File: src/rtl/vga_pkg.sv
// Shared definitions for the VGA colour-bar generator and its control logic.
// Holds the pattern-select encodings and the key debounce state encoding.
package vga_pkg;

    // Pattern select codes understood by the VGA block
    typedef logic [1:0] mode_t;

    localparam mode_t MODE_HBARS = 2'd0;
    localparam mode_t MODE_VBARS = 2'd1;
    localparam mode_t MODE_XOR   = 2'd2;
    localparam mode_t MODE_XNOR  = 2'd3;

    // Debounce FSM states
    typedef logic [1:0] db_state_t;

    localparam db_state_t RELEASED     = 2'd0;
    localparam db_state_t PRESS_WAIT   = 2'd1;
    localparam db_state_t PRESSED      = 2'd2;
    localparam db_state_t RELEASE_WAIT = 2'd3;

    // Next pattern in the cycle; XNOR wraps back to horizontal bars
    function automatic mode_t next_mode(input mode_t m);
        return m + 2'd1;
    endfunction

endpackage

File: src/rtl/key_debounce.sv
// Push-button debouncer: synchronises a raw active-low key and emits a
// one-cycle press strobe once a low level has held for DB_CYCLES.
// Ports: clock, reset_n (async active-low), key_n (raw, active-low),
//        press (one-cycle strobe on an accepted press).
module key_debounce
    import vga_pkg::*;
#(
    parameter int DB_CYCLES = 1000000
) (
    input  logic clock,
    input  logic reset_n,
    input  logic key_n,
    output logic press
);

    localparam int CW = $clog2(DB_CYCLES);
    localparam logic [CW-1:0] CNT_LAST = CW'(DB_CYCLES - 1);

    logic          k_s1;
    logic          k_s2;
    db_state_t     state;
    logic [CW-1:0] cnt;

    // Synchroniser idles high so reset never looks like a press
    always_ff @(posedge clock or negedge reset_n) begin
        if (!reset_n) begin
            k_s1 <= 1'b1;
            k_s2 <= 1'b1;
        end else begin
            k_s1 <= key_n;
            k_s2 <= k_s1;
        end
    end

    always_ff @(posedge clock or negedge reset_n) begin
        if (!reset_n) begin
            state <= RELEASED;
            cnt   <= '0;
            press <= 1'b0;
        end else begin
            press <= 1'b0;
            unique case (state)
                RELEASED: begin
                    if (!k_s2) begin
                        state <= PRESS_WAIT;
                        cnt   <= '0;
                    end
                end
                PRESS_WAIT: begin
                    if (k_s2) begin
                        state <= RELEASED;
                    end else if (cnt == CNT_LAST) begin
                        state <= PRESSED;
                        press <= 1'b1;
                    end else begin
                        cnt <= cnt + CW'(1);
                    end
                end
                PRESSED: begin
                    if (k_s2) begin
                        state <= RELEASE_WAIT;
                        cnt   <= '0;
                    end
                end
                RELEASE_WAIT: begin
                    if (!k_s2) begin
                        state <= PRESSED;
                    end else if (cnt == CNT_LAST) begin
                        state <= RELEASED;
                    end else begin
                        cnt <= cnt + CW'(1);
                    end
                end
                default: begin
                    state <= RELEASED;
                    cnt   <= '0;
                end
            endcase
        end
    end

endmodule

File: src/rtl/pattern_mode_sel.sv
// Pattern selector for the VGA colour-bar generator: advances on a debounced
// key press or on an auto-cycle timer, only ever at a vsync falling edge.
// Ports: clock, reset_n (async active-low), key_n, auto_en, vsync (all raw),
//        switch (pattern select), mode_changed (pulse when switch changes).
module pattern_mode_sel
    import vga_pkg::*;
#(
    parameter int DB_CYCLES   = 1000000,
    parameter int AUTO_FRAMES = 120
) (
    input  logic       clock,
    input  logic       reset_n,
    input  logic       key_n,
    input  logic       auto_en,
    input  logic       vsync,
    output logic [1:0] switch,
    output logic       mode_changed
);

    localparam int FW = $clog2(AUTO_FRAMES) + 1;
    localparam logic [FW-1:0] FRAME_LAST = FW'(AUTO_FRAMES - 1);

    logic          press;
    logic          au_s1;
    logic          au_s2;
    logic          vs_s1;
    logic          vs_s2;
    logic          vs_s3;
    logic          fb;
    logic          pending;
    logic          pend_eff;
    logic          expire;
    logic [FW-1:0] frame_cnt;

    key_debounce #(
        .DB_CYCLES (DB_CYCLES)
    ) u_db (
        .clock   (clock),
        .reset_n (reset_n),
        .key_n   (key_n),
        .press   (press)
    );

    // vsync idles high and auto_en low out of reset: no false edges
    always_ff @(posedge clock or negedge reset_n) begin
        if (!reset_n) begin
            au_s1 <= 1'b0;
            au_s2 <= 1'b0;
            vs_s1 <= 1'b1;
            vs_s2 <= 1'b1;
            vs_s3 <= 1'b1;
        end else begin
            au_s1 <= auto_en;
            au_s2 <= au_s1;
            vs_s1 <= vsync;
            vs_s2 <= vs_s1;
            vs_s3 <= vs_s2;
        end
    end

    assign fb       = vs_s3 & ~vs_s2;
    // A strobe landing on the boundary cycle is applied right away
    assign pend_eff = pending | press;
    assign expire   = au_s2 && (frame_cnt == FRAME_LAST);

    always_ff @(posedge clock or negedge reset_n) begin
        if (!reset_n) begin
            switch       <= MODE_HBARS;
            mode_changed <= 1'b0;
            pending      <= 1'b0;
            frame_cnt    <= '0;
        end else begin
            mode_changed <= 1'b0;
            pending      <= pend_eff;
            // Auto off pins the count so re-enable waits a full period
            if (!au_s2) begin
                frame_cnt <= '0;
            end
            if (fb) begin
                pending <= 1'b0;
                if (pend_eff || expire) begin
                    switch       <= next_mode(switch);
                    frame_cnt    <= '0;
                    mode_changed <= 1'b1;
                end else if (au_s2) begin
                    frame_cnt <= frame_cnt + FW'(1);
                end
            end
        end
    end

endmodule
File: config.mk
export PLATFORM = ihp-sg13g2
export DESIGN_NAME = pattern_mode_sel
export DESIGN_NICKNAME = d
export VERILOG_FILES = /design/src/rtl/vga_pkg.sv /design/src/rtl/key_debounce.sv /design/src/rtl/pattern_mode_sel.sv
export SDC_FILE = /design/constraint.sdc
export NUM_CORES = 1
export LEC_CHECK = 0
export BUFFER_PORTS_ARGS = -buffer_cell sg13g2_buf_2
export CAP_MARGIN = 20
export CORE_MARGIN = 20
export CORE_UTILIZATION = 47
export CTS_CLUSTER_DIAMETER = 40
export DETAILED_ROUTE_END_ITERATION = 8
export GPL_ROUTABILITY_DRIVEN = 0
export PLACE_DENSITY = 0.69
export RECOVER_POWER = 25
export SETUP_SLACK_MARGIN = 0.15
export SYNTH_ARGS = -nofsm -noshare
export SYNTH_HDL_FRONTEND = slang
export SYNTH_SLANG_ARGS = --single-unit
File: constraint.sdc
create_clock -name clock -period 2.13 [get_ports clock]
set_clock_uncertainty 0.2 [all_clocks]
set_input_delay 0.3195 -clock clock [delete_from_list [all_inputs] [get_ports clock]]
set_output_delay 0.3195 -clock clock [all_outputs]
set_load 0.005 [all_outputs]
After elaboration in Yosys (flattened, before gate mapping):

Index checks and enable logic that the tools add are counted.

* add/sub/neg operators: 3
* equality and inequality tests: 11
* bitwise gates (word level): 3
* muxes and demuxes: 23
* reductions and logical operators: 6

Operator list (count)
* 2-to-1 mux 20 bit: 5
* case mux 20 bit (4 select lines): 1
* 2-to-1 mux 8 bit: 4
* adder 20 x 1 -> 20 bit, second input constant: 1
* == test 20 bit, second input constant: 1
* 2-to-1 mux 2 bit: 6
* adder 8 x 1 -> 8 bit, second input constant: 1
* == test 8 x 7 -> 1 bit, second input constant: 1
* case mux 2 bit (4 select lines): 1
* AND reduction 4 bit: 2
* 2-to-1 mux 1 bit: 6
* == test 2 bit, second input constant: 2
* != test 2 x 1 -> 1 bit, second input constant: 2
* != test 2 bit, second input constant: 2
* != test 3 x 1 -> 1 bit, second input constant: 1
* != test 3 bit, second input constant: 1
* adder 2 x 1 -> 2 bit, second input constant: 1
* == test 2 x 1 -> 1 bit, second input constant: 1
* logical NOT 2 bit: 1
* AND reduction 2 bit: 1
* AND 1 bit: 1
* logical AND 1 bit: 1
* logical OR 1 bit: 1
* NOT 1 bit: 1
* bitwise OR 1 bit: 1

* bits in registers: 42
* output and inout bits: 3
* logic and storage cells: 60
* input bits: 5

Logic depth before layout (Yosys ltp):

Gate-level depths: netlist of the first run.

* word-level depth: 5
* depth in mapped cells: 6

By module:

From an unflattened synthesis of the first run, not the netlist that was laid out.

* cell total of the unflattened synthesis: 232
* area total of the unflattened synthesis: 3909.7 µm²

Modules (own cells, without submodules)
* key_debounce: instances 1, cells each 170, area an instance 2626.9 µm², seq. area each 1224.7 µm²
* pattern_mode_sel: instances 1, cells each 62, area an instance 1282.8 µm², seq. area each 832.8 µm²

Worst setup path before layout of the first run:

Ideal clock, no wire load.

* path kind: reg2reg
* from: register u_db.cnt[0]
* to: register u_db.cnt[19]
* data arrival time: 1.176 ns
* period minus slack after synthesis: 1.502 ns
* setup time: 0.126 ns
* path slack: 0.628 ns
* buffers on the path: 0
* cell stages (with the launch flop): 6
* path through: dfrbpq_1 and3_2 nand4_1 nor4_2 or4_1 nand3_1

* longest elaborated chain between the ends: 4

RTL lines
* start: declaration: RTL line key_debounce.sv:22 `logic [CW-1:0] cnt;`
* start signal: assignment: RTL line key_debounce.sv:56 `cnt <= cnt + CW'(1);`
* start signal: assignment: RTL line key_debounce.sv:71 `cnt <= cnt + CW'(1);`
* adder 20 x 1 -> 20 bit or == test 20 bit (tied branches)
* 2-to-1 mux 20 bit (*): RTL line key_debounce.sv:52, key_debounce.sv:68
* 2-to-1 mux 20 bit, on equally long branches: RTL line key_debounce.sv:66, key_debounce.sv:50
* case mux 20 bit (4 select lines) (*): RTL line key_debounce.sv:42 `unique case (state)`

Mark *: on every way between the ends. The rest lies on a longest branch, timed or not. The select of a mux whose other input is x is not followed.
A chain may end at the register's enable or synchronous reset.

Final worst setup path of the first run:

Ends and elaborated chain as after synthesis.

==> impl_metrics.csv, run 1 <==
group,metric,value,unit
run_status,outcome,"complete, no violations",
route,wl_metal4,64,µm
logic_synthesis,synth_compound_area_frac,0.0668,
route,top_layer_used,"Metal4",
worst_setup_path,cp_max_fo,8,
sta,drv_fanout,0,
route,dr_wl_metal3,2.43,mm
logic_synthesis,synth.most_common_cell,"dfrbpq_1",
grt,grt_first_pass_wirelength,8.42,mm
floorplan,row_count,22,
clocking,cts_num_sinks,42,
placed_design,dpl.cell_count,222,
worst_setup_path,endpoint_kind,"flip-flop",
route,vias,1479,
sta,max_slew.worst_pin.slew,0.541,ns
route,dr.pass1.iters,4,
clocking,h-tree-depth,3,
logic_synthesis,synth_mux_area_frac,0.00552,
logic_synthesis,synthesis.nets,209,
logic_synthesis,synth.yosys.seq_area_share,0.569,
sta,hold_violations,0,
route,post_drt_wl_per_cell,21.0,µm
clocking,numCtsBuffers,9,
logic_synthesis,ys_ff_latch,42,
worst_setup_path,path_class,"reg2reg",
placed_design,port_buffers,7,
route,drt_iter0_drc,41,
route,drc,0,
logic_synthesis,synth_common_cells,"dfrbpq_1, nor2_1, inv_1",
sta,timing.final.crit_period,1.74,ns
floorplan,die_h,128,µm
floorplan,ioPinCount,8,
sta,slew_viol_final,0,
layout,final_area,4020,µm²
logic_synthesis,synth_area,3610,µm²
floorplan,coreArea,7260,µm²
grt,grt-ovfl-total,0,
logic_synthesis,yosysTopAreaCell,"dfrbpq_1",
grt,grt_antenna_before_repair,0,
power,power_density,364,nW/µm²
placed_design,dpl-instance-area,3760,µm²
clocking,post-cts-setup-buffers,0,
logic_synthesis,avgSynthCellArea,17.7,µm²
route,wl_metal2,2.60,mm
clocking,hold_buffers,6,
job,drv_cap,0,
worst_setup_path,setup.worst_path.start_class,"flip-flop",
clocking,cts_resized,0,
clocking,cts_root_buf,"buf_4",
floorplan,start_util,0.498,
logic_synthesis,ys_types,27,
floorplan,n_tap_cell,0,
clocking,clk_pin_slew,0.05,ns
logic_synthesis,synth_area_leaders,"dfrbpq_1, nor2_1, xor2_1",
grt,grt.total_usage,0.0471,
route,wirelength,5.09,mm
sta,setup_violations,0,
sta,maxSlewHeadroom,0.784,
route,ant_nets,0,
logic_synthesis,syn_inst,204,
floorplan,die_x,128,µm
grt,grt_max_degree,9,
min_path,hold_path.class,"reg2reg",
power,vdd_drop_max,2.45,mV
placed_design,hpwlAfterDp,3.65,mm
sta,setup_tns,0,ns
layout,drive_gt1_frac,0.0741,
layout,final_cells,243,
grt,grt_pass1_vias,1503,
worst_setup_path,arrival,1.64,ns
logic_synthesis,yosys.area_share.simple,0.250,
sta,rsz0062_at_grt,"false",
clocking,clk_latency,0.22,ns
worst_setup_path,critPathRequiredTime,2.03,ns
layout,num_antenna_cells,0,
logic_synthesis,synth_xor_area_frac,0.0803,
power,leakagePower,219,nW
layout,syn_to_final_growth,11.1,%
route,via_per_inst,6.09,
sta,fmax,575,MHz
logic_synthesis,synth_comb_area_leader,"simple AND/OR/NAND/NOR gates",
clocking,clock_path_buffers,2,
layout,nNetsFinal,244,
sta,period_share,0.817,
logic_synthesis,ys_warn_count,1,
clocking,cts_tree,"done",
floorplan,dieArea,16300,µm²
logic_synthesis,synth-main-ff-cell,"dfrbpq_1",
logic_synthesis,netlist.area_leader.share,0.569,
## layout make-up
class                      count  area, µm²
timing repair buffer          26        254
fill                         405       3250
multi-input combinational    144       1450
sequential                    42       2060
inverter                      16       87.1
clock inverter                 6       32.7
clock buffer                   9        131
## power by group
group | switching [W] | internal, W
Clock | 0.000170 | 0.000163
Sequential | 0.00000913 | 0.00108
Combinational | 0.0000268 | 0.0000179
## worst max-delay path, cell delays in order, from the launching register on
cell and delay (ns):
dfrbpq_1 0.26, and3_2 0.20, nand4_1 0.27, nor4_2 0.42, or4_1 0.20, nand3_1 0.08
## flip-flops by register name (all words and copies together) (netlist names), 2 cells and up
register	cells
frame_cnt	8
switch	2
u_db.cnt	20
u_db.state	2
## path summary, 6_finish.rpt
check | from | slack [ns] | end | depth (start not counted)
worst min register to register | vs_s2 | 0.01 | vs_s3 | 0
worst max register to register | u_db.cnt[0] | 0.39 | u_db.cnt[19] | 5
worst min-delay path | vs_s2 | 0.01 | vs_s3 | 0
max in group asynchronous | reset_n | 1.02 | switch[1] | 3
min in group asynchronous | reset_n | 0.19 | u_db.cnt[19] | 1
worst max-delay path | u_db.cnt[0] | 0.39 | u_db.cnt[19] | 5
## kinds of logic (layout without fill, tap and decap cells)
family / count (synthesis) / after routing
buffers and inverters: 18 / 57
flip-flops: 42 / 42
XOR/XNOR: 20 / 20
multiplexers: 1 / 1
AND/OR/NAND/NOR: 99 / 99
AO/OA/AOI/OAI: 24 / 24
## cells in the final DEF, fill, tap and decap left out, drive strengths merged, types with 2 or more instances in the layout
cell type    Yosys  layout
buf              2      29
nor2            28      28
nand3           12      12
and3             2       2
or4              2       2
nor4             6       6
and4             2       2
nand4           13      13
xor2            11      11
nand2           13      13
a221oi           4       4
nand2b           5       5
o21ai           13      13
nor3             3       3
and2             7       7
dfrbpq          42      42
inv             16      22
xnor2            9       9
dlygate4sd3      0       6
nor2b            4       4
a21oi            6       6
## metrics by stage
step | total power [W] | hold WS [ns] | utilization | setup WS, ns
2_1_floorplan | 0.00111 | -0.0164 | - | 0.628
3_3_place_gp | 0.00113 | -0.0148 | 0.517 | 0.474
3_5_place_dp | 0.00114 | -0.0145 | 0.517 | 0.417
4_1_cts | 0.00148 | 0.0144 | 0.553 | 0.403
5_1_grt | 0.00151 | 0.0198 | 0.553 | 0.261
6_report | 0.00146 | 0.0104 | 0.553 | 0.390
## metal layers
layer,vias up,track usage
Metal1,818,-
Metal2,648,0.108
Metal3,13,0.0831
Metal4,0,0
Metal5,-,0
Note: power is estimated with default switching activity, not from simulation.
==> run 2: changes to the inputs <==
Settings changed: ABC_AREA set to 1, PLACE_DENSITY 0.69 to 0.72.
Clock period 2.13 ns to 1.45 ns, I/O delays scaled along.
==> run 2 against run 1 <==
The flow now finishes with violations (negative hold slack, negative setup slack). Clock power grew 50%. Sequential power grew 50%. Core utilization grew 9.9 points. Synthesized cell count grew 2.0%. Cell count grew 21%. Register-to-register slack lost 0.41 ns. Hold slack lost 0.010 ns.
==> impl_metrics.csv, run 2 <==
group,metric,value,unit
worst_setup_path,arrival,1.39,ns
clocking,clk_latency,0.22,ns
worst_setup_path,setup.worst_path.start_class,"flip-flop",
sta,max_slew.worst_pin.slew,0.239,ns
floorplan,coreArea,6710,µm²
layout,largest_reg_flops,20,
min_path,hold_path.class,"reg2reg",
sta,hold_violations,1,
grt,top_usage_layer,"Metal2",
logic_synthesis,ys_ff_latch,42,
worst_setup_path,cp_common_cell,"buf_1",
power,power_density,514,nW/µm²
grt,grt_max_degree,9,
layout,num_antenna_cells,0,
logic_synthesis,synth.yosys.seq_area_share,0.607,
run_status,violations,"negative hold slack, negative setup slack",
layout,multiInputGateArea,1320,µm²
layout,top_regs,"u_db.cnt x20, frame_cnt x8",
floorplan,die_h,125,µm
worst_setup_path,critical_path.cell_chain,"nand3_1 > nor3_2 > buf_1 > nand2_2 > nor2_2 > buf_1 > buf_1 > buf_1 > buf_1 > buf_1 > nand4_1 > nand2_1",
logic_synthesis,synth_area,3390,µm²
placed_design,port_buffers,7,
floorplan,row_count,21,
layout,regMostFlops,"u_db.cnt",
sta,hold_ws,-0.0000882,ns
layout,nNetsFinal,294,
sta,maxSlewHeadroom,0.905,
floorplan,start_util,0.505,
grt,grt_first_pass_wirelength,8.26,mm
sta,rsz0062_at_grt,"true",
worst_setup_path,critPathRequiredTime,1.36,ns
route,drc,0,
worst_setup_path,critPathMaxStageDelay,0.20,ns
logic_synthesis,yosysTopAreaCell,"dfrbpq_1",
clocking,clk_pin_slew,0.05,ns
logic_synthesis,synth_common_cells,"dfrbpq_1, nor2_1, nand2_1",
logic_synthesis,syn_inst,208,
layout,final_common_cell,"buf_1",
layout,final_cell_mix,"buf_1, dfrbpq_1, inv_1",
worst_setup_path,crit_slowest_cell,"dfrbpq_1",
floorplan,ioPinCount,8,
floorplan,die_x,125,µm
power,leakagePower,169,nW
route,wl_metal2,3.00,mm
route,vias,1577,
route,wirelength,5.36,mm
worst_setup_path,cp_max_fo,4,
sta,setup_violations,4,
route,dr_wl_metal3,2.27,mm
logic_synthesis,synth_area_leaders,"dfrbpq_1, nor2_1, nand2_1",
placed_design,hpwlAfterDp,3.38,mm
grt,gr-usage-metal3,0.0785,
logic_synthesis,synth.most_common_cell,"dfrbpq_1",
sta,period_share,1.02,
logic_synthesis,synthesis.nets,213,
logic_synthesis,ys_warn_count,1,
clocking,cts_num_sinks,42,
clocking,cts_tree,"done",
logic_synthesis,synth-main-ff-cell,"dfrbpq_1",
clocking,cts_root_buf,"buf_4",
grt,grt.metal2_usage,0.114,
logic_synthesis,ys_types,22,
worst_setup_path,path_class,"reg2reg",
grt,grt_antenna_before_repair,0,
route,wl_metal4,93,µm
route,dr.pass1.iters,5,
sta,fmax,678,MHz
logic_synthesis,netlist.area_leader.share,0.607,
clocking,numCtsBuffers,9,
worst_setup_path,endpoint_kind,"flip-flop",
layout,fillers,337,
run_status,outcome,"complete, but fails checks",
worst_setup_path,critical_path.top_delay_family,"simple AND/OR/NAND/NOR gates",
power,vdd_drop_max,5.57,mV
route,post_drt_wl_per_cell,18.3,µm
sta,fin_ws,-0.0243,ns
floorplan,dieArea,15600,µm²
job,drv_cap,0,
route,via_per_inst,5.38,
sta,drv_fanout,0,
logic_synthesis,avgSynthCellArea,16.3,µm²
layout,drive_gt1_frac,0.270,
clocking,h-tree-depth,3,
floorplan,n_tap_cell,0,
grt,grt_util_metal4,0,
sta,setup_tns,-0.0488,ns
worst_setup_path,crit_buf_inv,6,
power,total_power,0.00225,W
grt,grt.total_usage,0.0470,
grt,grt-ovfl-total,0,
sta,slew_viol_final,0,
layout,syn_to_final_growth,29.0,%
sta,timing.final.crit_period,1.47,ns
route,ant_nets,0,
layout,register_area,2060,µm²
clocking,clock_path_buffers,2,
grt,grt_pass1_vias,1556,
route,drt_iter0_drc,97,
## run 2: cell count changes after synthesis, sizes merged, moves of 3 or more
cell	before	now
nand3	12	8
inv	16	31
nor4	6	1
nand2b	5	2
xnor2	9	2
nand4	13	3
nor3	3	23
and2	7	1
nor2	28	40
nand2	13	33
o21ai	13	4
xor2	11	1
## run 2: worst paths after layout
path                        startpoint       endpoint  slack [ns]  cells after the start
hold reg to reg                  vs_s1          vs_s2    -0.00009                      0
setup reg to reg           u_db.cnt[4]   u_db.cnt[15]       -0.02                     12
hold / removal                   vs_s1          vs_s2    -0.00009                      0
setup / recovery           u_db.cnt[4]   u_db.cnt[15]       -0.02                     12
min in group asynchronous      reset_n  u_db.state[1]        0.09                      1
max in group asynchronous      reset_n     u_db.press        0.64                      3
## run 2: routing by layer
metal | vias to the layer above | share of wire
Metal3 | 23 | 0.42
Metal1 | 869 | -
Metal2 | 685 | 0.56
Metal5 | - | 0
Metal4 | 0 | 0.017
## run 2: repair_timing
| item | 4_1_cts | 5_1_grt |
|---|---|---|
| pin swaps | 8 | 23 |
| setup endpoints to repair | 16 | 25 |
| hold endpoints to repair | 5 | 0 |
| hold buffers | 5 | 0 |
| resized for setup | 16 | 35 |
| setup buffers | 23 | 18 |
## run 2: layout make-up
type,instances,share of cell area
Clock buffer,9,0.0299
Clock inverter,6,0.00747
Inverter,31,0.0436
Multi-Input combinational cell,133,0.302
Sequential cell,42,0.471
Timing Repair Buffer,72,0.146
## run 2: cell families after synthesis
family,Yosys count,synth area share
AO/OA/AOI/OAI,14,0.0407
XOR/XNOR,3,0.0128
flip-flops,42,0.607
AND/OR/NAND/NOR,115,0.278
buffers and inverters,33,0.0557
multiplexers,1,0.00535
## run 2: power by group
group,internal (W),switching [W]
clock network,0.000240,0.000261
logic,0.0000565,0.0000683
registers,0.00160,0.0000154
## run 2: metrics by stage
| stage | cell area, µm² | util | std cells | setup slack [ns] |
|---|---|---|---|---|
| detailed placement | 3610 | 0.538 | 232 | -0.0194 |
| global placement | 3610 | 0.538 | 232 | 0.0526 |
| floorplan | 3410 | - | 208 | 0.0523 |
| finish | 4370 | 0.652 | 293 | -0.0243 |
| global route | 4370 | 0.652 | 293 | -0.133 |
| CTS | 4080 | 0.609 | 275 | 0.0239 |
==> run 3: changes to the inputs <==
Settings changed: CORE_UTILIZATION 47 to 30, PLACE_DENSITY 0.72 to 0.51.
==> run 3 against run 2 <==
The run now ends clean. Combinational power about the same. Wire length is 3.9% lower. Die area rose by 37%. Non-clock buffer count down 14. Hold slack gained 0.015 ns. Register-to-register slack better by 0.04 ns. Worst setup slack gained 0.035 ns. First-iteration DRC count decreased by 63%. Core utilization shrank 26 points. Power up 0.19%. Cell count fell by 4.8%. Critical path type unchanged. Highest routed layer unchanged.
==> impl_metrics.csv, run 3 (same netlist as run 2, synthesis figures left out) <==
group,metric,value,unit
layout,final_cells,279,
min_path,hold_depth,0,
layout,num_antenna_cells,0,
sta,max_slew.worst_pin.slew,0.226,ns
power,p_clk_frac,0.226,
power,switching_share,0.155,
power,p_int,0.00190,W
route,drc,0,
sta,hold_violations,0,
power,vdd_drop_max,4.19,mV
layout,final_cell_mix,"dfrbpq_1, buf_1, inv_1",
floorplan,die_h,146,µm
floorplan,n_tap_cell,0,
sta,slew_viol_final,0,
sta,period_share,0.992,
floorplan,ioPinCount,8,
min_path,hold_path.class,"reg2reg",
power,leakagePower,425,nW
grt,grt_antenna_before_repair,0,
worst_setup_path,arrival,1.36,ns
clocking,h-tree-depth,3,
grt,grt_first_pass_wirelength,8.32,mm
route,post_drt_wl_per_cell,18.4,µm
power,power.share.combinational,0.054,
route,dr.pass1.iters,4,
layout,fillers,706,
route,ant_nets,0,
worst_setup_path,reg2reg_depth,10,
grt,grt_pass1_vias,1523,
sta,drv_fanout,0,
clocking,clk_pin_slew,0.05,ns
route,vias,1512,
power,p_sw,0.000350,W
worst_setup_path,critPathRequiredTime,1.37,ns
clocking,numCtsBuffers,9,
sta,timing.final.crit_period,1.44,ns
clocking,cts_root_buf,"buf_4",
placed_design,hpwlAfterDp,3.62,mm
floorplan,die_x,146,µm
sta,rsz0062_at_grt,"true",
layout,top_regs,"u_db.cnt x20, frame_cnt x8",
worst_setup_path,endpoint_kind,"flip-flop",
route,drt_iter0_drc,36,
layout,nNetsFinal,280,
sta,setup_tns,0,ns
grt,grt_max_degree,9,
layout,drive_gt1_frac,0.244,
placed_design,dpl.cell_count,240,
clocking,cts_tree,"done",
placed_design,port_buffers,7,
clocking,clk_latency,0.23,ns
floorplan,start_util,0.313,
job,drv_cap,0,
layout,regMostFlops,"u_db.cnt",
sta,maxSlewHeadroom,0.910,
route,wirelength,5.15,mm
floorplan,dieArea,21400,µm²
layout,final_common_cell,"dfrbpq_1",
layout,syn_to_final_growth,25.0,%
floorplan,row_count,27,
clocking,clock_path_buffers,2,
power,seqPwrFrac,0.719,
worst_setup_path,cp_max_fo,4,
clocking,cts_num_sinks,42,
sta,setup_violations,0,
run_status,outcome,"complete, no violations",
sta,fmax,695,MHz
power,power_density,531,nW/µm²
floorplan,coreArea,10800,µm²
worst_setup_path,reg2reg_slack,0.01,ns
layout,largest_reg_flops,20,
grt,grt-ovfl-total,0,
worst_setup_path,setup.worst_path.start_class,"flip-flop",
worst_setup_path,path_class,"reg2reg",
grt,grt.total_usage,0.0342,
route,via_per_inst,5.42,
==> run 3: cell count changes in the layout (fill, tap and decap cells not counted), sizes merged <==
cell / delta
buf: -15
dlygate4sd3: +1
==> run 3: critical path: stages (launching register included) <==
cell,delay [ns]
dfrbpq_1,0.19
nand3_1,0.12
nor3_2,0.15
nand4_1,0.11
buf_2,0.12
nor2_2,0.06
inv_2,0.04
nor3_2,0.12
and2_1,0.14
nor2_1,0.05
nor2_2,0.04
==> run 3: power by group through the flow <==
stage	Combinational, W	Sequential, W	Clock (W)
after floorplan	0.0000426	0.00163	0
after global placement	0.0000838	0.00164	0
after detailed placement	0.0000839	0.00164	0
after CTS	0.0000991	0.00162	0.000536
after global routing	0.000134	0.00162	0.000579
final	0.000122	0.00162	0.000510
==> run 3: repair_timing <==
action                                  4_1_cts  5_1_grt
endpoints found under the setup margin       16       27
gates resized for setup                      14       28
setup buffers                                 9        9
hold buffers                                  6        0
pin swaps                                     6        6
hold endpoints to repair                      6        0
==> run 3: final timing paths <==
path / start / endpoint
worst max-delay path: u_db.cnt[4] / u_db.cnt[13]
worst min-delay path: vs_s2 / vs_s3
worst max register to register: u_db.cnt[4] / u_db.cnt[13]
worst min register to register: vs_s2 / vs_s3
max in group asynchronous: reset_n / u_db.cnt[10]
min in group asynchronous: reset_n / u_db.k_s2
==> run 3: per-stage QoR <==
| stage | utilization | hold WS (ns) | power, W | worst slack (ns) | instance area, µm² |
|---|---|---|---|---|---|
| 5_1_grt | 0.391 | 0.0257 | 0.00233 | -0.0834 | 4240 |
| 4_1_cts | 0.376 | 0.0167 | 0.00225 | 0.0402 | 4070 |
| 3_5_place_dp | 0.339 | -0.0144 | 0.00172 | 0.00854 | 3670 |
| 2_1_floorplan | - | -0.0164 | 0.00168 | 0.0523 | 3410 |
| 6_report | 0.391 | 0.0145 | 0.00225 | 0.0111 | 4240 |
| 3_3_place_gp | 0.339 | -0.0163 | 0.00172 | 0.0387 | 3670 |
==> run 3: area by class of cell <==
type | instances | area [µm²] | area share
clock inverters | 6 | 32.7 | 0.00771
repair buffers | 58 | 528 | 0.125
inverters | 31 | 189 | 0.0445
flip-flops and latches | 42 | 2060 | 0.487
multi-input cells | 133 | 1300 | 0.306
clock buffers | 9 | 131 | 0.0308
==> run 3: metal layers <==
layer,vias to the layer above,wire length (µm),global-route usage
Metal4,0,49,0
Metal1,840,-,-
Metal2,658,2810,0.0823
Metal3,14,2290,0.0573
Metal5,-,0,0
